## src/rtl/adc_sched_pkg.sv

```systemverilog
// Shared types and constants for the ADC sample scheduler.
// State encoding, default result width and oversample depth.
package adc_sched_pkg;

  typedef enum logic [1:0] {
    IDLE,
    WAIT_TICK,
    CONVERT,
    OUTPUT
  } state_t;

  localparam int ADC_DATA_W   = 12;
  localparam int OVERSAMPLE_N = 4;

endpackage

```

## src/rtl/adc_sample_scheduler_rr_select.sv

```systemverilog
// Round-robin finder: nearest set mask bit strictly after ptr.
// Wraps at NUM_CH; ptr itself is checked last.
module rr_select #(
  parameter  int NUM_CH = 8,
  localparam int CW     = $clog2(NUM_CH)
) (
  input  logic [NUM_CH-1:0] mask,
  input  logic [CW-1:0]     ptr,
  output logic [CW-1:0]     sel,
  output logic              found
);

  logic [CW-1:0] ix;

  // Scan farthest to nearest so the nearest hit is written last.
  always_comb begin
    sel   = '0;
    found = 1'b0;
    ix    = '0;
    for (int i = NUM_CH; i >= 1; i--) begin
      ix = CW'((int'(ptr) + i) % NUM_CH);
      if (mask[ix]) begin
        sel   = ix;
        found = 1'b1;
      end
    end
  end

endmodule

```

## src/rtl/adc_sample_scheduler.sv

```systemverilog
// ADC sequencer: rate divider, round-robin channel pick, one
// handshaked sample per tick. ADC_SCHED_OVERSAMPLE_EN: 4-sample average.
module adc_sample_scheduler
  import adc_sched_pkg::*;
#(
  parameter  int NUM_CH = 8,
  parameter  int DIV_W  = 16,
  parameter  int DATA_W = ADC_DATA_W,
  localparam int CW     = $clog2(NUM_CH)
) (
  input  logic              clk,
  input  logic              rst_n,
  input  logic              enable,
  input  logic [DIV_W-1:0]  div_cfg,
  input  logic [NUM_CH-1:0] ch_mask,
  output logic              adc_req,
  output logic [CW-1:0]     adc_ch,
  input  logic              adc_done,
  input  logic [DATA_W-1:0] adc_data,
  output logic [DATA_W-1:0] s_data,
  output logic [CW-1:0]     s_ch,
  output logic              s_valid,
  input  logic              s_ready,
  output logic              overrun,
  input  logic              overrun_clr
);

  state_t             state, state_d;
  logic [DIV_W-1:0]   div_cnt;
  logic               tick;
  logic [CW-1:0]      rr_ptr;
  logic [CW-1:0]      sel;
  logic               sel_found;
  logic               start;
  logic               capture;
  logic               release_s;
  logic               req_d;
  logic               last_conv;
  logic [DATA_W-1:0]  sample;

  // Count above a shrunken div_cfg also fires, so a new period applies at once.
  assign tick = enable && (div_cnt >= div_cfg);

  rr_select #(.NUM_CH(NUM_CH)) u_rr (
    .mask  (ch_mask),
    .ptr   (rr_ptr),
    .sel   (sel),
    .found (sel_found)
  );

`ifdef ADC_SCHED_OVERSAMPLE_EN
  localparam int OSW = $clog2(OVERSAMPLE_N);

  logic [OSW-1:0]        os_cnt;
  logic [DATA_W+OSW-1:0] acc;
  logic [DATA_W+OSW-1:0] acc_sum;

  assign acc_sum   = acc + (DATA_W+OSW)'(adc_data);
  assign sample    = acc_sum[DATA_W+OSW-1:OSW];
  assign last_conv = (os_cnt == OSW'(OVERSAMPLE_N - 1));

  // Burst accumulator, cleared whenever a new channel is picked.
  always_ff @(posedge clk or negedge rst_n) begin
    if (!rst_n) begin
      os_cnt <= '0;
      acc    <= '0;
    end else if (start) begin
      os_cnt <= '0;
      acc    <= '0;
    end else if (state == CONVERT && adc_done) begin
      os_cnt <= os_cnt + OSW'(1);
      acc    <= acc_sum;
    end
  end
`else
  assign sample    = adc_data;
  assign last_conv = 1'b1;
`endif

  // Rate divider: free-runs only while enabled.
  always_ff @(posedge clk or negedge rst_n) begin
    if (!rst_n)
      div_cnt <= '0;
    else if (!enable || tick)
      div_cnt <= '0;
    else
      div_cnt <= div_cnt + DIV_W'(1);
  end

  // State register.
  always_ff @(posedge clk or negedge rst_n) begin
    if (!rst_n)
      state <= IDLE;
    else
      state <= state_d;
  end

  // Next state and datapath strobes.
  always_comb begin
    state_d   = state;
    start     = 1'b0;
    capture   = 1'b0;
    release_s = 1'b0;
    req_d     = 1'b0;
    unique case (state)
      IDLE: begin
        if (enable)
          state_d = WAIT_TICK;
      end
      WAIT_TICK: begin
        if (!enable) begin
          state_d = IDLE;
        end else if (tick && sel_found) begin
          start   = 1'b1;
          req_d   = 1'b1;
          state_d = CONVERT;
        end
      end
      CONVERT: begin
        if (adc_done) begin
          if (last_conv) begin
            capture = 1'b1;
            state_d = OUTPUT;
          end else begin
            req_d = 1'b1;
          end
        end
      end
      OUTPUT: begin
        if (s_ready) begin
          release_s = 1'b1;
          state_d   = enable ? WAIT_TICK : IDLE;
        end
      end
      default: state_d = IDLE;
    endcase
  end

  // Request pulse, channel hold, output register and rr pointer.
  always_ff @(posedge clk or negedge rst_n) begin
    if (!rst_n) begin
      adc_req <= 1'b0;
      adc_ch  <= '0;
      s_data  <= '0;
      s_ch    <= '0;
      s_valid <= 1'b0;
      rr_ptr  <= CW'(NUM_CH - 1);
    end else begin
      adc_req <= req_d;
      if (start)
        adc_ch <= sel;
      if (capture) begin
        s_data  <= sample;
        s_ch    <= adc_ch;
        s_valid <= 1'b1;
        rr_ptr  <= adc_ch;
      end else if (release_s) begin
        s_valid <= 1'b0;
      end
    end
  end

  // Sticky overrun on ticks that arrive while busy; clear has priority.
  always_ff @(posedge clk or negedge rst_n) begin
    if (!rst_n)
      overrun <= 1'b0;
    else if (overrun_clr)
      overrun <= 1'b0;
    else if (tick && (state == CONVERT || state == OUTPUT))
      overrun <= 1'b1;
  end

endmodule
```

## config.mk

```make
export PLATFORM = asap7
export DESIGN_NAME = adc_sample_scheduler
export DESIGN_NICKNAME = d
export VERILOG_FILES = /design/src/rtl/adc_sched_pkg.sv /design/src/rtl/adc_sample_scheduler_rr_select.sv /design/src/rtl/adc_sample_scheduler.sv
export SDC_FILE = /design/constraint.sdc
export NUM_CORES = 1
export LEC_CHECK = 0
export ABC_AREA = 1
export BUFFER_PORTS_ARGS = -buffer_cell BUFx2_ASAP7_75t_R
export CAP_MARGIN = 5
export CORE_MARGIN = 1
export CORE_UTILIZATION = 57
export CORNER = TC
export DETAILED_ROUTE_END_ITERATION = 12
export PLACE_DENSITY = 0.88
export SYNTH_ARGS = -nofsm -noshare
export SYNTH_HDL_FRONTEND = slang
export SYNTH_SLANG_ARGS = --single-unit
```

## constraint.sdc

```tcl
# times in ps, capacitances in fF
create_clock -name clk -period 370 [get_ports clk]
set_input_delay 55.5 -clock clk [delete_from_list [all_inputs] [get_ports clk]]
set_output_delay 55.5 -clock clk [all_outputs]
set_load 5 [all_outputs]
```

## asap7_excerpts/config.mk

```make
# From asap7/config.mk (excerpt)
# A value set with ?= is a default, which the design's own settings replace.
export DONT_USE_CELLS          = *x1p*_ASAP7* *xp*_ASAP7*
export DONT_USE_CELLS          += SDF* ICG*
export MIN_ROUTING_LAYER       ?= M2
export MIN_CLK_ROUTING_LAYER   ?= M4
export MAX_ROUTING_LAYER       ?= M7
```

## asap7_excerpts/tech.lef

```lef
# From asap7/lef/asap7_tech_1x_201209.lef (excerpt)
LAYER M1
  TYPE ROUTING ;
  DIRECTION VERTICAL ;
  PITCH 0.036 ;
  WIDTH 0.018 ;
END M1
LAYER M2
  TYPE ROUTING ;
  DIRECTION HORIZONTAL ;
  WIDTH 0.018 ;
  PITCH 0.045 0.036 ;
END M2
LAYER M3
  TYPE ROUTING ;
  DIRECTION VERTICAL ;
  PITCH 0.036 ;
  WIDTH 0.018 ;
END M3
LAYER M4
  TYPE ROUTING ;
  DIRECTION HORIZONTAL ;
  PITCH 0.048 ;
  WIDTH 0.024 ;
END M4
LAYER M5
  TYPE ROUTING ;
  DIRECTION VERTICAL ;
  PITCH 0.048 ;
  WIDTH 0.024 ;
END M5
LAYER M6
  TYPE ROUTING ;
  DIRECTION HORIZONTAL ;
  PITCH 0.064 ;
  WIDTH 0.032 ;
END M6
LAYER M7
  TYPE ROUTING ;
  DIRECTION VERTICAL ;
  PITCH 0.064 ;
  WIDTH 0.032 ;
  TYPE ROUTING ;
  DIRECTION VERTICAL ;
END M7
# From asap7/lef/asap7sc7p5t_28_R_1x_220121a.lef (excerpt)
SITE asap7sc7p5t
  CLASS CORE ;
  SIZE 0.054 BY 0.270 ;
END asap7sc7p5t
```

## asap7_excerpts/setRC.tcl

```tcl
# From asap7/setRC.tcl (excerpt)
# Resistance in kohm and capacitance in fF, per um of wire. Final timing uses extracted values instead.
set_layer_rc -layer M2 -resistance 4.62311E-02 -capacitance 1.84542E-01
set_layer_rc -layer M3 -resistance 3.63251E-02 -capacitance 1.53955E-01
set_layer_rc -layer M4 -resistance 2.03083E-02 -capacitance 1.89434E-01
set_layer_rc -layer M5 -resistance 1.93005E-02 -capacitance 1.71593E-01
set_layer_rc -layer M6 -resistance 1.18619E-02 -capacitance 1.76146E-01
set_layer_rc -layer M7 -resistance 1.25311E-02 -capacitance 1.47030E-01
set_wire_rc -signal -resistance 3.23151E-02 -capacitance 1.73323E-01
set_wire_rc -clock -resistance 5.13971E-02 -capacitance 1.44549E-01
```

## asap7_excerpts/cells.lib

```liberty
/* An excerpt, not the whole library; the values are those that the flow read. Cells: for some kinds
   of gate, the type with the most total area after synthesis of the first run. It also covers part
   of the worst setup path after layout of the first run. Some of that path's arcs have their delay
   table, with only the index points near the path's slews and loads. Of an arc's conditions, only
   those that set its delay on the path are kept. Further tables are examples, with their first few
   index points only. Units and nominal conditions, the same in each file, are given once. Other
   cells, attributes and tables are omitted. */
/* asap7/lib/NLDM/asap7sc7p5t_AO_RVT_TT_nldm_211120.lib.gz */
library (asap7sc7p5t_AO_RVT_TT_nldm_211120) {
  delay_model : table_lookup;
  capacitive_load_unit (1,ff);
  leakage_power_unit : "1pW";
  time_unit : "1ps";
  voltage_unit : "1V";
  nom_temperature : 25;
  nom_voltage : 0.7;
  operating_conditions (PVT_0P7V_25C) {
    process : 1;
    temperature : 25;
    voltage : 0.7;
  }
  lu_table_template (delay_template_7x7_x1) {
    variable_1 : input_net_transition;
    variable_2 : total_output_net_capacitance;
  }
  cell (AOI21x1_ASAP7_75t_R) {
    area : 0.11664;
    leakage_power () {
      value : 126.959;
    }
    pin (Y) {
      direction : output;
      function : "(!A1 * !B) + (!A2 * !B)";
      timing () {
        related_pin : "A2";
        timing_sense : negative_unate;
        timing_type : combinational;
        cell_rise (delay_template_7x7_x1) {
          index_1 ("5, 10, 20, 40");
          index_2 ("0.72, 1.44, 2.88");
          values ( \
            "10.2534, 13.0825, 18.6841", \
            "11.6247, 14.4887, 20.0967", \
            "14.1163, 17.1697, 22.8172", \
            "17.6764, 21.3561, 27.8388" \
          );
        }
      }
    }
    pin (A1) {
      direction : input;
      capacitance : 1.11252;
      rise_capacitance : 1.09883;
      fall_capacitance : 1.11252;
    }
    pin (A2) {
      direction : input;
      capacitance : 0.963289;
      rise_capacitance : 0.963289;
      fall_capacitance : 0.962465;
    }
    pin (B) {
      direction : input;
      capacitance : 1.13437;
      rise_capacitance : 1.13437;
      fall_capacitance : 1.1324;
    }
  }
}
/* asap7/lib/NLDM/asap7sc7p5t_INVBUF_RVT_TT_nldm_220122.lib.gz */
library (asap7sc7p5t_INVBUF_RVT_TT_nldm_211120) {
  lu_table_template (delay_template_7x7_x1) {
    variable_1 : input_net_transition;
    variable_2 : total_output_net_capacitance;
  }
  cell (INVx1_ASAP7_75t_R) {
    area : 0.04374;
    pin (Y) {
      direction : output;
      function : "!A";
      timing () {
        related_pin : "A";
        timing_sense : negative_unate;
        timing_type : combinational;
        cell_rise (delay_template_7x7_x1) {
          index_1 ("5, 10, 20");
          index_2 ("2.88, 5.76");
          values ( \
            "15.5755, 26.9756", \
            "17.3129, 28.738", \
            "21.1646, 32.4575" \
          );
        }
      }
    }
    pin (A) {
      direction : input;
      capacitance : 0.619928;
      rise_capacitance : 0.619928;
      fall_capacitance : 0.619647;
    }
  }
}
/* asap7/lib/NLDM/asap7sc7p5t_OA_RVT_TT_nldm_211120.lib.gz */
library (asap7sc7p5t_OA_RVT_TT_nldm_211120) {
  lu_table_template (delay_template_7x7_x1) {
    variable_1 : input_net_transition;
    variable_2 : total_output_net_capacitance;
  }
  cell (OAI21x1_ASAP7_75t_R) {
    area : 0.11664;
    leakage_power () {
      value : 140.085;
    }
    pin (Y) {
      direction : output;
      function : "(!A1 * !A2) + (!B)";
      timing () {
        related_pin : "B";
        timing_sense : negative_unate;
        timing_type : combinational;
        when : "(!A1 * A2)";
        cell_fall (delay_template_7x7_x1) {
          index_1 ("40, 80, 160");
          index_2 ("2.88, 5.76, 11.52");
          values ( \
            "25.0625, 34.3845, 50.7779", \
            "32.9824, 45.1841, 64.108", \
            "43.1117, 59.5788, 85.2036" \
          );
        }
      }
    }
    pin (A1) {
      direction : input;
      capacitance : 1.1124;
      rise_capacitance : 1.1124;
      fall_capacitance : 1.09705;
    }
    pin (A2) {
      direction : input;
      capacitance : 0.952497;
      rise_capacitance : 0.952497;
      fall_capacitance : 0.952422;
    }
    pin (B) {
      direction : input;
      capacitance : 1.25069;
      rise_capacitance : 1.24855;
      fall_capacitance : 1.25069;
    }
  }
}
/* asap7/lib/NLDM/asap7sc7p5t_SEQ_RVT_TT_nldm_220123.lib */
library (asap7sc7p5t_SEQ_RVT_TT_nldm_220123) {
  power_lut_template (passive_power_template_7x1) {
    variable_1 : input_transition_time;
  }
  cell (DFFASRHQNx1_ASAP7_75t_R) {
    area : 0.37908;
    leakage_power () {
      value : 288.555;
    }
    pin (QN) {
      direction : output;
      function : "IQN";
    }
    pin (CLK) {
      direction : input;
      capacitance : 0.462899;
      rise_capacitance : 0.462899;
      fall_capacitance : 0.461096;
      internal_power () {
        when : "(!D * !RESETN * !SETN * !QN)";
        rise_power (passive_power_template_7x1) {
          index_1 ("5, 10, 20");
          values ( \
            "0.267014, 0.264108, 0.259228" \
          );
        }
      }
    }
    pin (D) {
      direction : input;
      capacitance : 0.561679;
      rise_capacitance : 0.561679;
      fall_capacitance : 0.558755;
    }
    pin (RESETN) {
      direction : input;
      capacitance : 0.73979;
      rise_capacitance : 0.73979;
      fall_capacitance : 0.737324;
    }
    pin (SETN) {
      direction : input;
      capacitance : 1.07945;
      rise_capacitance : 1.07724;
      fall_capacitance : 1.07945;
    }
    ff (IQN,IQNN) {
      clear : "!SETN";
      clocked_on : "CLK";
      next_state : "!D";
      preset : "!RESETN";
    }
  }
}
/* asap7/lib/NLDM/asap7sc7p5t_SIMPLE_RVT_TT_nldm_211120.lib.gz */
library (asap7sc7p5t_SIMPLE_RVT_TT_nldm_211120) {
  lu_table_template (delay_template_7x7_x1) {
    variable_1 : input_net_transition;
    variable_2 : total_output_net_capacitance;
  }
  power_lut_template (power_template_7x7_x1) {
    variable_1 : input_transition_time;
    variable_2 : total_output_net_capacitance;
  }
  cell (NAND2x1_ASAP7_75t_R) {
    area : 0.08748;
    leakage_power () {
      value : 91.2355;
    }
    pin (Y) {
      direction : output;
      function : "(!A) + (!B)";
      timing () {
        related_pin : "A";
        timing_sense : negative_unate;
        timing_type : combinational;
        cell_rise (delay_template_7x7_x1) {
          index_1 ("20, 40, 80");
          index_2 ("1.44, 2.88");
          values ( \
            "18.7545, 24.5881", \
            "25.3203, 32.1452", \
            "34.8475, 43.9521" \
          );
        }
      }
      internal_power () {
        related_pin : "B";
        rise_power (power_template_7x7_x1) {
          index_1 ("5, 10, 20");
          index_2 ("0.72, 1.44, 2.88");
          values ( \
            "0.193895, 0.201608, 0.207855", \
            "0.186267, 0.19231, 0.1993", \
            "0.178721, 0.183319, 0.190284" \
          );
        }
      }
    }
    pin (A) {
      direction : input;
      capacitance : 0.990183;
      rise_capacitance : 0.990183;
      fall_capacitance : 0.953971;
    }
    pin (B) {
      direction : input;
      capacitance : 0.990331;
      rise_capacitance : 0.988843;
      fall_capacitance : 0.990331;
    }
  }
  cell (NOR2x1_ASAP7_75t_R) {
    area : 0.08748;
    leakage_power () {
      value : 82.0628;
    }
    pin (Y) {
      direction : output;
      function : "(!A * !B)";
    }
    pin (A) {
      direction : input;
      capacitance : 1.00136;
      rise_capacitance : 0.963743;
      fall_capacitance : 1.00136;
    }
    pin (B) {
      direction : input;
      capacitance : 1.01718;
      rise_capacitance : 1.01718;
      fall_capacitance : 1.01471;
    }
  }
}
```

* The excerpt's cells in the synthesized netlist of the first run
Cells by type:
- DFFASRHQNx1 | count 42, total area 15.921 µm²
- NAND2x1 | count 51, total area 4.461 µm²
- NOR2x1 | count 44, total area 3.849 µm²
- AOI21x1 | count 28, total area 3.266 µm²
- OAI21x1 | count 25, total area 2.916 µm²
- INVx1 | count 65, total area 2.843 µm²
- types not in the excerpt (26) | count 146, total area 14.974 µm²
- all cells | count 401, total area 48.231 µm²

* Slew, load and delay along the final worst setup path of the first run
Extracted parasitics: loads include the wires, and delays are computed at the effective capacitance, not at the whole load.
Start of the path: kind register to register, launch clock arrival 57.1 ps
Arcs:
- DFFASRHQNx1 | pins CLK to QN, edge in and out rise to fall, wire delay to the input 0.0 ps, input transition 43.6 ps, output load 1.86 fF, cell delay 72.2 ps, arrival at the output 129.4 ps
- BUFx3 | pins A to Y, edge in and out fall to fall, wire delay to the input 0.1 ps, input transition 31.4 ps, output load 11.95 fF, cell delay 37.9 ps, arrival at the output 167.3 ps
- NAND2x1 | pins B to Y, edge in and out fall to rise, wire delay to the input 1.9 ps, input transition 33.9 ps, output load 1.06 fF, cell delay 18.4 ps, arrival at the output 187.7 ps
- XOR2x2 | pins A to Y, edge in and out rise to fall, wire delay to the input 0.1 ps, input transition 28.9 ps, output load 2.73 fF, cell delay 34.8 ps, arrival at the output 222.7 ps
- INVx1 | pins A to Y, edge in and out fall to rise, wire delay to the input 0.3 ps, input transition 16.5 ps, output load 5.29 fF, cell delay 29.1 ps, arrival at the output 252.0 ps
- OAI21x1 | pins B to Y, edge in and out rise to fall, wire delay to the input 0.3 ps, input transition 51.0 ps, output load 3.55 fF, cell delay 29.5 ps, arrival at the output 281.8 ps
- NAND2x1 | pins A to Y, edge in and out fall to rise, wire delay to the input 0.2 ps, input transition 35.7 ps, output load 2.13 fF, cell delay 27.0 ps, arrival at the output 309.1 ps
- NAND2x1 | pins B to Y, edge in and out rise to fall, wire delay to the input 0.1 ps, input transition 30.3 ps, output load 1.05 fF, cell delay 13.1 ps, arrival at the output 322.3 ps
- AOI21x1 | pins A2 to Y, edge in and out fall to rise, wire delay to the input 0.1 ps, input transition 15.0 ps, output load 1.17 fF, cell delay 14.7 ps, arrival at the output 337.1 ps
- OAI21x1 | pins A2 to Y, edge in and out rise to fall, wire delay to the input 0.1 ps, input transition 20.6 ps, output load 1.05 fF, cell delay 12.3 ps, arrival at the output 349.5 ps
- AOI21x1 | pins A2 to Y, edge in and out fall to rise, wire delay to the input 0.1 ps, input transition 14.1 ps, output load 0.98 fF, cell delay 13.7 ps, arrival at the output 363.3 ps
- NOR2x1 | pins A to Y, edge in and out rise to fall, wire delay to the input 0.0 ps, input transition 24.9 ps, output load 1.03 fF, cell delay 16.1 ps, arrival at the output 379.4 ps
- OAI21x1 | pins A2 to Y, edge in and out fall to rise, wire delay to the input 0.1 ps, input transition 15.7 ps, output load 0.70 fF, cell delay 13.0 ps, arrival at the output 392.5 ps
At the end point: data arrival time 392.5 ps, required time 408.4 ps, setup slack 15.8 ps

==> results of run 1 <==
worst max-delay path, stage by stage, from the launching register on:
cell         delay (ps)
DFFASRHQNx1          72
BUFx3                38
NAND2x1              18
XOR2x2               35
INVx1                29
OAI21x1              29
NAND2x1              27
NAND2x1              13
AOI21x1              15
OAI21x1              12
AOI21x1              14
NOR2x1               16
OAI21x1              13
per-layer routing:
metal,up-vias,global-route usage,wire [µm]
M4,39,0.0260,89
M3,203,0.194,444
M1,1455,-,-
M7,-,0,0
M5,0,0.0243,36
M6,0,0,0
M2,1968,0.195,304
registers in the layout, summed over array words and instances, names as in the netlist:
signal and count:
overrun 1, state 2, s_valid 1, div_cnt 16
adc_ch 3, adc_req 1, s_data 12, rr_ptr 3
s_ch 3
cells in the mapped netlist:
cell	count	area (µm²)
AO22x1	1	0.131
NOR2x1	44	3.85
BUFx2	7	0.510
MAJx2	3	0.394
AND2x2	17	1.49
AOI22x1	2	0.292
OAI21x1	25	2.92
XOR2x1	1	0.175
OR4x1	3	0.306
INVx4	1	0.0875
BUFx12f	1	0.262
BUFx6f	1	0.146
BUFx3	1	0.0875
NAND2x2	2	0.292
DFFASRHQNx1	42	15.9
INVx1	65	2.84
NAND2x1	51	4.46
OA21x2	5	0.510
NOR2x2	4	0.583
NAND3x1	8	1.28
OR3x1	2	0.175
AO21x1	32	2.80
XOR2x2	6	0.962
AOI21x1	28	3.27
OR2x2	4	0.350
TIEHIx1	1	0.0437
INVx2	6	0.350
AOI221x1	1	0.204
AND3x1	32	2.80
XNOR2x2	3	0.481
OR2x4	1	0.117
OAI22x1	1	0.146
cell type report:
cell class / count / area, µm²
fillers: 445 / 24.0
inverters: 72 / 3.28
clock inverters: 3 / 0.306
clock buffers: 5 / 0.365
multi-input cells: 276 / 28.0
flip-flops and latches: 42 / 15.9
tie cells: 42 / 1.84
repair buffers: 76 / 5.74
well taps: 66 / 1.92
power by group through the flow:
stage / combinational, mW / clock [mW] / sequential, mW
final: 0.339 / 0.0692 / 0.145
after global routing: 0.355 / 0.0739 / 0.146
after CTS: 0.338 / 0.0696 / 0.145
after detailed placement: 0.337 / 0 / 0.149
after global placement: 0.332 / 0 / 0.148
after floorplan: 0.281 / 0 / 0.145
cell families after synthesis:
logic type	share of synthesized area
buf+inv	0.0889
flops	0.330
xor+xnor	0.0336
other cells	0.000907
fa+ha+maj	0.00816
simple gates	0.326
compound gates	0.213
worst min-delay path by stage:
stage,endpoint,cells after the start,from
floorplan,rr_ptr[0]$_DFFE_PN1P_,0,rst_n
global placement,div_cnt[15]$_DFF_PN0_,1,div_cnt[15]$_DFF_PN0_
detailed placement,div_cnt[15]$_DFF_PN0_,1,div_cnt[15]$_DFF_PN0_
CTS,overrun$_DFFE_PN0P_,3,overrun_clr
global route,overrun$_DFFE_PN0P_,3,overrun_clr
finish,overrun$_DFFE_PN0P_,3,overrun_clr
stage by stage:
stage                util  instance area [µm²]
floorplan               -                 50.0
finish              0.705                 57.4
detailed placement  0.696                 56.6
global placement    0.696                 56.6
global route        0.705                 57.4
CTS                 0.704                 57.3
==> summary.md, run 1 <==
| Metric | Value |
|---|---|
| Worst hold slack | `10.7 ps` |
| CP Capture Type | `register` |
| Final worst setup slack | `15.8 ps` |
| Actual slew at the worst max-slew pin | `144 ps` |
| Slew Viols, Final | `0` |
| Number of global-route vias before repair | `3,575` |
| Setup slack, reg-to-reg | `16 ps` |
| TritonCTS clock tree | `built` |
| R2R Path End | `adc_ch[0]$_DFFE_PN0P_` |
| Area Growth Syn to Fin | `18.9%` |
| Sequential area share after synthesis | `0.330` |
| Clk pin slew, worst setup/hold paths | `44 ps` |
| CTS sink count | `42` |
| Rel. slew slack | `0.551` |
| Highest clock rate | `2820 MHz` |
| Cell count after synthesis | `401` |
| CP endpoint | `adc_ch[0]$_DFFE_PN0P_` |
| Layout cell share with drive strength beyond 1 | `0.264` |
| Num CTS Buffers | `5` |
| Via count | `3,665` |
| Residual DRC count | `0` |
| Final Hold Vio Count | `0` |
| Dpl cells | `573` |
| Max-Cap Viols | `0` |
| Final setup violation count | `0` |
| Starting density of the core | `0.593` |
| Run status | `finished, final reports clean` |
| Clock Skews | `5.50 ps` |
| CP Launch Type | `register` |
| Synth Register Bits | `42` |
| Min Tclk post-route | `354 ps` |
| Critical path arrival | `393 ps` |
| RSZ-0062 raised after global routing | `false` |
| Worst skew pair latency | `57 ps` |
| Flop pwr share | `0.262` |
| Setup TNS | `0 ps` |
| Via density | `6.30` |
| Net Sw Frac | `0.504` |
| Cell variety after synth | `32` |
| H-Tree Depth | `2` |
| Syn_area_per_cell | `0.120 µm²` |
| Drt wl/cell | `1.50 µm` |
| Clock root cell | `BUFx2` |
| First-pass GRT wire length | `1510 µm` |
| GPL Wtd Cong | `0.560` |
| Worst hold path type | `primary input to register` |
| Die Height | `11.2 µm` |
| Die area | `125 µm²` |
| Tcrit/Tclk final | `0.957` |
| 1st-iter DRT viols | `81` |
| Fin cells | `582` |
| Most frequent cells in the layout | `67 x BUFx2, 65 x INVx1, 51 x NAND2x1` |
| Yosys warning count | `1` |
| CTS max path bufs | `2` |
| FF-to-FF path depth | `12` |
| Most common cell after layout, fill and taps aside | `BUFx2` |
| Comb pwr share | `0.613` |
| TritonRoute pass-1 iters | `3` |
| Pwr Density | `9640 nW/µm²` |
| Core area | `81.3 µm²` |
| Post-CTS sizing | `0` |
| Clk network pwr share | `0.125` |
| Largest net degree at the start of global routing | `32` |
| Cell Area, Synth | `48.2 µm²` |
| Pint | `0.274 mW` |
| Detailed Route WL | `874 µm` |
| Diode count | `0` |
| Final nets | `557` |
| Worst Setup Path Type | `register to register` |
| Pre-CTS setup slack | `17.2 ps` |
| Reg-to-reg critical path startpoint | `rr_ptr[0]$_DFFE_PN1P_` |
| Worst Path Max Fanout | `13` |
| I/O pin count | `63` |
| Total GRT Usage | `0.0906` |
| P_leak | `41.4 nW` |
| Total power | `0.553 mW` |
| # port buffers | `62` |
| Hold buffer count at CTS | `0` |
| DIE WIDTH | `11.2 µm` |
| Global route overflow | `0` |
| Row count | `33` |
| Sw Pwr | `0.279 mW` |
| Hpwl dp | `737 µm` |
| Crit path launch | `rr_ptr[0]$_DFFE_PN1P_` |
| Post-route ant nets | `0` |
| Critical Path RT | `408 ps` |
| Worst vdd ir | `3.26 mV` |
| Setup Fix Bufs, Post-CTS | `0` |
Note: power is estimated with default switching activity, not from simulation.
==> run 2, diff against run 1 <==
==> constraint.sdc (replaced) <==
# times in ps, capacitances in fF
create_clock -name clk -period 450 [get_ports clk]
set_input_delay 67.5 -clock clk [delete_from_list [all_inputs] [get_ports clk]]
set_output_delay 67.5 -clock clk [all_outputs]
set_load 5 [all_outputs]
==> summary.md, run 2 (synthesized netlist as in run 1, its figures left out) <==
| Metric | Value |
|---|---|
| 1st-iter DRT viols | `75 (-7.4%)` |
| Die area | `125 µm² (unchanged)` |
| Hold buffer count at CTS | `0 (unchanged)` |
| Worst Setup Path Type | `register to register` |
| Post-route ant nets | `0 (unchanged)` |
| Number of global-route vias before repair | `3,421 (-4.3%)` |
| Drt wl/cell | `1.51 µm (+0.59%)` |
| Area Growth Syn to Fin | `17.1%` |
| Via count | `3,540 (-3.4%)` |
| Worst skew pair latency | `55 ps (-2 ps)` |
| RSZ-0062 raised after global routing | `false` |
| Worst hold slack | `17.4 ps (+6.68 ps)` |
| Biggest register | `div_cnt` |
| Actual slew at the worst max-slew pin | `135 ps (-8.60 ps)` |
| Highest clock rate | `2640 MHz (-6.4%)` |
| Final Hold Vio Count | `0 (unchanged)` |
| GPL Wtd Cong | `0.586 (+4.7%)` |
| Total GRT Usage | `0.0886 (-0.00206)` |
| Rel. slew slack | `0.578 (+0.0269)` |
| Die Height | `11.2 µm (unchanged)` |
| Detailed Route WL | `861 µm (-1.5%)` |
| # port buffers | `62 (unchanged)` |
| Worst hold path type | `primary input to async pin` |
| Setup TNS | `0 ps (unchanged)` |
| Worst vdd ir | `2.52 mV (-23%)` |
| Min Tclk post-route | `378 ps (+24.1 ps)` |
| Clock Skews | `5.39 ps (-0.111 ps)` |
| Hpwl dp | `725 µm (-1.7%)` |
| Reg-to-reg critical path startpoint | `rr_ptr[1]$_DFFE_PN1P_` |
| CTS sink count | `42 (unchanged)` |
| FF-to-FF path depth | `10 (-2)` |
| Most common cell after layout, fill and taps aside | `BUFx2` |
| R2R Path End | `adc_ch[1]$_DFFE_PN0P_` |
| Row count | `33 (unchanged)` |
| Number of flip-flops in the largest register | `16 (unchanged)` |
| Post-CTS sizing | `0 (unchanged)` |
| Critical path arrival | `415 ps (+23 ps)` |
| Largest regs | `div_cnt (16), s_data (12)` |
| P_leak | `39.8 nW (-4.0%)` |
| Num CTS Buffers | `5 (unchanged)` |
| Critical Path RT | `487 ps (+78 ps)` |
| Core area | `81.3 µm² (unchanged)` |
| Setup Fix Bufs, Post-CTS | `0 (unchanged)` |
| Final nets | `545 (-2.2%)` |
| Via density | `6.21 (-1.4%)` |
| Tcrit/Tclk final | `0.840 (-0.117)` |
| Largest net degree at the start of global routing | `23 (-28%)` |
| Run status | `finished, final reports clean` |
| Diode count | `0 (unchanged)` |
| Pwr Density | `8070 nW/µm² (-16%)` |
| Setup slack, reg-to-reg | `72 ps (+56 ps)` |
| Worst Path Max Fanout | `9 (-4)` |
| Residual DRC count | `0 (unchanged)` |
| Starting density of the core | `0.593 (unchanged)` |
| CP Capture Type | `register` |
| Final setup violation count | `0 (unchanged)` |
| TritonRoute pass-1 iters | `6 (+3)` |
| Max-Cap Viols | `0 (unchanged)` |
| Most frequent cells in the layout | `67 x BUFx2, 65 x INVx1, 51 x NAND2x1` |
| Global route overflow | `0 (unchanged)` |
| H-Tree Depth | `2 (unchanged)` |
| Layout cell share with drive strength beyond 1 | `0.246 (-0.0175)` |
| First-pass GRT wire length | `1480 µm (-1.8%)` |
| TritonCTS clock tree | `built` |
| CTS max path bufs | `2 (unchanged)` |
| DIE WIDTH | `11.2 µm (unchanged)` |
| CP Launch Type | `register` |
| Clk pin slew, worst setup/hold paths | `40 ps (-4 ps)` |
| I/O pin count | `63 (unchanged)` |
| Clock root cell | `BUFx2` |
| Slew Viols, Final | `0 (unchanged)` |
run 2: cell count changes in the layout (fill, tap and decap cells not counted), sizes merged:
cell and delta:
BUF -10, INV -2
run 2: how the worst max path moves through the flow:
stage,start,to,slack (ps)
2_1_floorplan,rr_ptr[0]$_DFFE_PN1P_,adc_ch[0]$_DFFE_PN0P_,110
3_3_place_gp,rr_ptr[1]$_DFFE_PN1P_,adc_ch[0]$_DFFE_PN0P_,88
3_5_place_dp,rr_ptr[1]$_DFFE_PN1P_,adc_ch[0]$_DFFE_PN0P_,78
4_1_cts,rr_ptr[1]$_DFFE_PN1P_,adc_ch[0]$_DFFE_PN0P_,74
5_1_grt,rr_ptr[1]$_DFFE_PN1P_,adc_ch[0]$_DFFE_PN0P_,55
6_report,rr_ptr[1]$_DFFE_PN1P_,adc_ch[1]$_DFFE_PN0P_,72
run 2: through the flow:
stage / cells / setup WS (ps) / power [mW] / instance area (µm²) / util
4_1_cts: 570 / 74.3 / 0.457 / 56.5 / 0.694
6_report: 570 / 71.8 / 0.456 / 56.5 / 0.694
5_1_grt: 570 / 55.0 / 0.474 / 56.5 / 0.694
3_3_place_gp: 562 / 87.7 / 0.389 / 55.6 / 0.684
2_1_floorplan: 442 / 110 / 0.351 / 50.0 / -
3_5_place_dp: 562 / 77.8 / 0.393 / 55.6 / 0.684
run 2: area by class of cell:
class | instances | area (µm²)
repair buffers | 64 | 4.69
clock inverters | 1 | 0.0875
fillers | 430 | 24.8
inverters | 72 | 3.28
multi-input cells | 276 | 28.0
well taps | 66 | 1.92
flip-flops and latches | 42 | 15.9
clock buffers | 7 | 0.744
tie cells | 42 | 1.84
run 2: power by group:
group	switching, mW	leakage [nW]	internal [mW]
registers	0.0125	6.38	0.108
logic	0.174	32.4	0.0963
clock network	0.0362	0.989	0.0291
total	0.223	39.8	0.233
run 2: layer usage:
metal | vias up | wire [µm] | GRT usage
M2 | 1869 | 303 | 0.194
M1 | 1431 | - | -
M3 | 203 | 423 | 0.183
M5 | 0 | 40 | 0.0263
M7 | - | 0 | 0
M6 | 0 | 0 | 0
M4 | 37 | 94 | 0.0273
run 2: worst max-delay path: stages, from the launching register on:
cell	delay, ps
DFFASRHQNx1	108
INVx2	45
NAND2x1	35
AOI21x1	23
NOR2x1	36
NAND2x1	19
NOR2x1	19
NOR2x2	20
NAND2x2	26
NAND2x1	17
OAI21x1	10
==> run 3, diff against run 2 <==
--- a/config.mk
+++ b/config.mk
@@ -9,10 +9,10 @@
 export BUFFER_PORTS_ARGS = -buffer_cell BUFx2_ASAP7_75t_R
 export CAP_MARGIN = 5
 export CORE_MARGIN = 1
-export CORE_UTILIZATION = 57
+export CORE_UTILIZATION = 52
 export CORNER = TC
 export DETAILED_ROUTE_END_ITERATION = 12
-export PLACE_DENSITY = 0.88
+export PLACE_DENSITY = 0.85
 export SYNTH_ARGS = -nofsm -noshare
 export SYNTH_HDL_FRONTEND = slang
 export SYNTH_SLANG_ARGS = --single-unit
==> constraint.sdc (replaced) <==
# times in ps, capacitances in fF
create_clock -name clk -period 310 [get_ports clk]
set_input_delay 46.5 -clock clk [delete_from_list [all_inputs] [get_ports clk]]
set_output_delay 46.5 -clock clk [all_outputs]
set_load 5 [all_outputs]
==> summary.md, run 3 (synthesized netlist as in run 1, its figures left out) <==
| Metric | Value |
|---|---|
| Run status | `complete, but fails checks` |
| Violated checks | `setup timing` |
| Die area | `135 µm² (+7.9%)` |
| Tcrit/Tclk final | `1.08 (+0.238)` |
| Final nets | `616 (+13%)` |
| CP Capture Type | `register` |
| FILL cells | `456 (+6.0%)` |
| Die Height | `11.6 µm (+3.9%)` |
| Drt wl/cell | `1.49 µm (-1.7%)` |
| Multi-input logic area | `28.5 µm² (+1.9%)` |
| Residual DRC count | `0 (unchanged)` |
| P_leak | `52.9 nW (+33%)` |
| H-Tree Depth | `2 (unchanged)` |
| Biggest register | `div_cnt` |
| Worst vdd ir | `4.02 mV (+60%)` |
| DIE WIDTH | `11.6 µm (+3.9%)` |
| Worst skew pair latency | `57 ps (+2 ps)` |
| Diode count | `0 (unchanged)` |
| TritonCTS clock tree | `built` |
| Min Tclk post-route | `334 ps (-44.0 ps)` |
| Starting density of the core | `0.534 (-0.0592)` |
| Highest clock rate | `2990 MHz (+13%)` |
| Core area | `90.3 µm² (+11%)` |
| Pint | `0.376 mW (+62%)` |
| Net Sw Frac | `0.477 (-0.0116)` |
| Most common cell after layout, fill and taps aside | `BUFx2` |
| Area Growth Syn to Fin | `31.5%` |
| 1st-iter DRT viols | `45 (-40%)` |
| Worst Path Max Fanout | `6 (-3)` |
| Setup TNS | `-99.0 ps (-99.0 ps)` |
| Critical path arrival | `372 ps (-43 ps)` |
| Final Hold Vio Count | `0 (unchanged)` |
| # port buffers | `62 (unchanged)` |
| Number of global-route vias before repair | `3,849 (+13%)` |
| Sw Pwr | `0.343 mW (+54%)` |
| Post-route ant nets | `0 (unchanged)` |
| Worst hold path type | `primary input to async pin` |
| Final setup violation count | `7 (+7)` |
| Num CTS Buffers | `5 (unchanged)` |
| Final worst setup slack | `-24.2 ps (-96.0 ps)` |
| Worst Setup Path Type | `register to register` |
| Number of flip-flops in the largest register | `16 (unchanged)` |
| Via density | `5.97 (-3.9%)` |
| Hpwl dp | `808 µm (+11%)` |
| Clock Skews | `5.70 ps (+0.316 ps)` |
| I/O pin count | `63 (unchanged)` |
| Register area | `15.9 µm² (unchanged)` |
| Global route overflow | `0 (unchanged)` |
| Total power | `0.720 mW (+58%)` |
| Largest net degree at the start of global routing | `35 (+52%)` |
| Critical Path RT | `348 ps (-139 ps)` |
| Layout cell share with drive strength beyond 1 | `0.360 (+0.114)` |
| Largest regs | `div_cnt (16), s_data (12)` |
| TritonRoute pass-1 iters | `3 (-3)` |
| Pwr Density | `11,400 nW/µm² (+41%)` |
| CTS max path bufs | `2 (unchanged)` |
| Max-Cap Viols | `0 (unchanged)` |
| Final Util | `0.702 (+0.00772)` |
| Clock root cell | `BUFx2` |
| Detailed Route WL | `958 µm (+11%)` |
| Flop pwr share | `0.239 (-0.024)` |
| GPL Wtd Cong | `0.597 (+1.8%)` |
| Slew Viols, Final | `0 (unchanged)` |
| Most frequent cells in the layout | `69 x BUFx2, 67 x BUFx3, 62 x INVx1` |
| Rel. slew slack | `0.504 (-0.0735)` |
| Clk network pwr share | `0.107 (-0.036)` |
| Row count | `35 (+6.1%)` |
| CTS sink count | `42 (unchanged)` |
| Actual slew at the worst max-slew pin | `159 ps (+23.5 ps)` |
| Total GRT Usage | `0.0903 (+0.00172)` |
| RSZ-0062 raised after global routing | `true` |
| CP Launch Type | `register` |
| Comb pwr share | `0.654 (+0.061)` |
| Clk pin slew, worst setup/hold paths | `39 ps (about the same)` |
| First-pass GRT wire length | `1630 µm (+10%)` |
| Via count | `3,849 (+8.7%)` |
run 3: layout make-up:
type                            instances  area share
Clock buffer                            6     0.00690
Clock inverter                          2     0.00253
Inverter                               72      0.0524
Multi-Input combinational cell        276       0.450
Sequential cell                        42       0.251
Tap cell                               70      0.0322
Tie cell                               42      0.0290
Timing Repair Buffer                  135       0.176
run 3: worst paths after layout:
kind | to | depth (start not counted) | start | slack (ps)
max reg2reg | adc_ch[0]$_DFFE_PN0P_ | 12 | rr_ptr[0]$_DFFE_PN1P_ | -24
min reg2reg | s_data[3]$_DFFE_PN0P_ | 2 | s_data[3]$_DFFE_PN0P_ | 67
max | adc_ch[0]$_DFFE_PN0P_ | 12 | rr_ptr[0]$_DFFE_PN1P_ | -24
min | s_data[3]$_DFFE_PN0P_ | 1 | rst_n | 8
max in group asynchronous | adc_ch[2]$_DFFE_PN0P_ | 2 | rst_n | 216
min in group clk | s_valid$_DFFE_PN0P_ | 3 | s_ready | 13
run 3: power by group through the flow:
| stage | Combinational (mW) | Sequential [mW] | Clock (mW) |
|---|---|---|---|
| after floorplan | 0.342 | 0.173 | 0 |
| after detailed placement | 0.461 | 0.177 | 0 |
| final | 0.471 | 0.172 | 0.0768 |
| after CTS | 0.469 | 0.172 | 0.0776 |
| after global placement | 0.454 | 0.177 | 0 |
| after global routing | 0.492 | 0.174 | 0.0820 |
run 3: what timing repair did:
item,CTS,global route
setup buffers,4,11
hold buffers,0,1
endpoints found under the setup margin,7,22
gates resized for setup,3,2
pin swaps,6,13
hold endpoints to repair,0,1
cloned,0,0
run 3: worst max-delay path, stage by stage (launching register included):
cell and delay, ps:
DFFASRHQNx1 77, BUFx3 27, XNOR2x2 45, BUFx3 29, AOI21x1 16, OAI21x1 17, NAND2x1 24, NAND2x1 13
AOI21x1 14, OAI21x1 12, AOI21x1 14, NOR2x1 14, OAI21x1 12
run 3: through the flow:
stage	hold slack (ps)	setup WS, ps	area (µm²)	instances
2_1_floorplan	19.8	-16.1	50.6	442
3_3_place_gp	59.7	-18.4	61.3	621
3_5_place_dp	60.4	-25.0	61.3	621
4_1_cts	0.826	-23.2	62.4	633
5_1_grt	9.93	-34.1	63.4	645
6_report	8.20	-24.2	63.4	645
run 3: metal layers:
metal	global-route usage	up-vias	wire, µm
M1	-	1575	-
M2	0.188	2045	337
M3	0.200	182	505
M4	0.0213	47	71
M5	0.0285	0	43
M6	0	0	0
M7	0	-	0
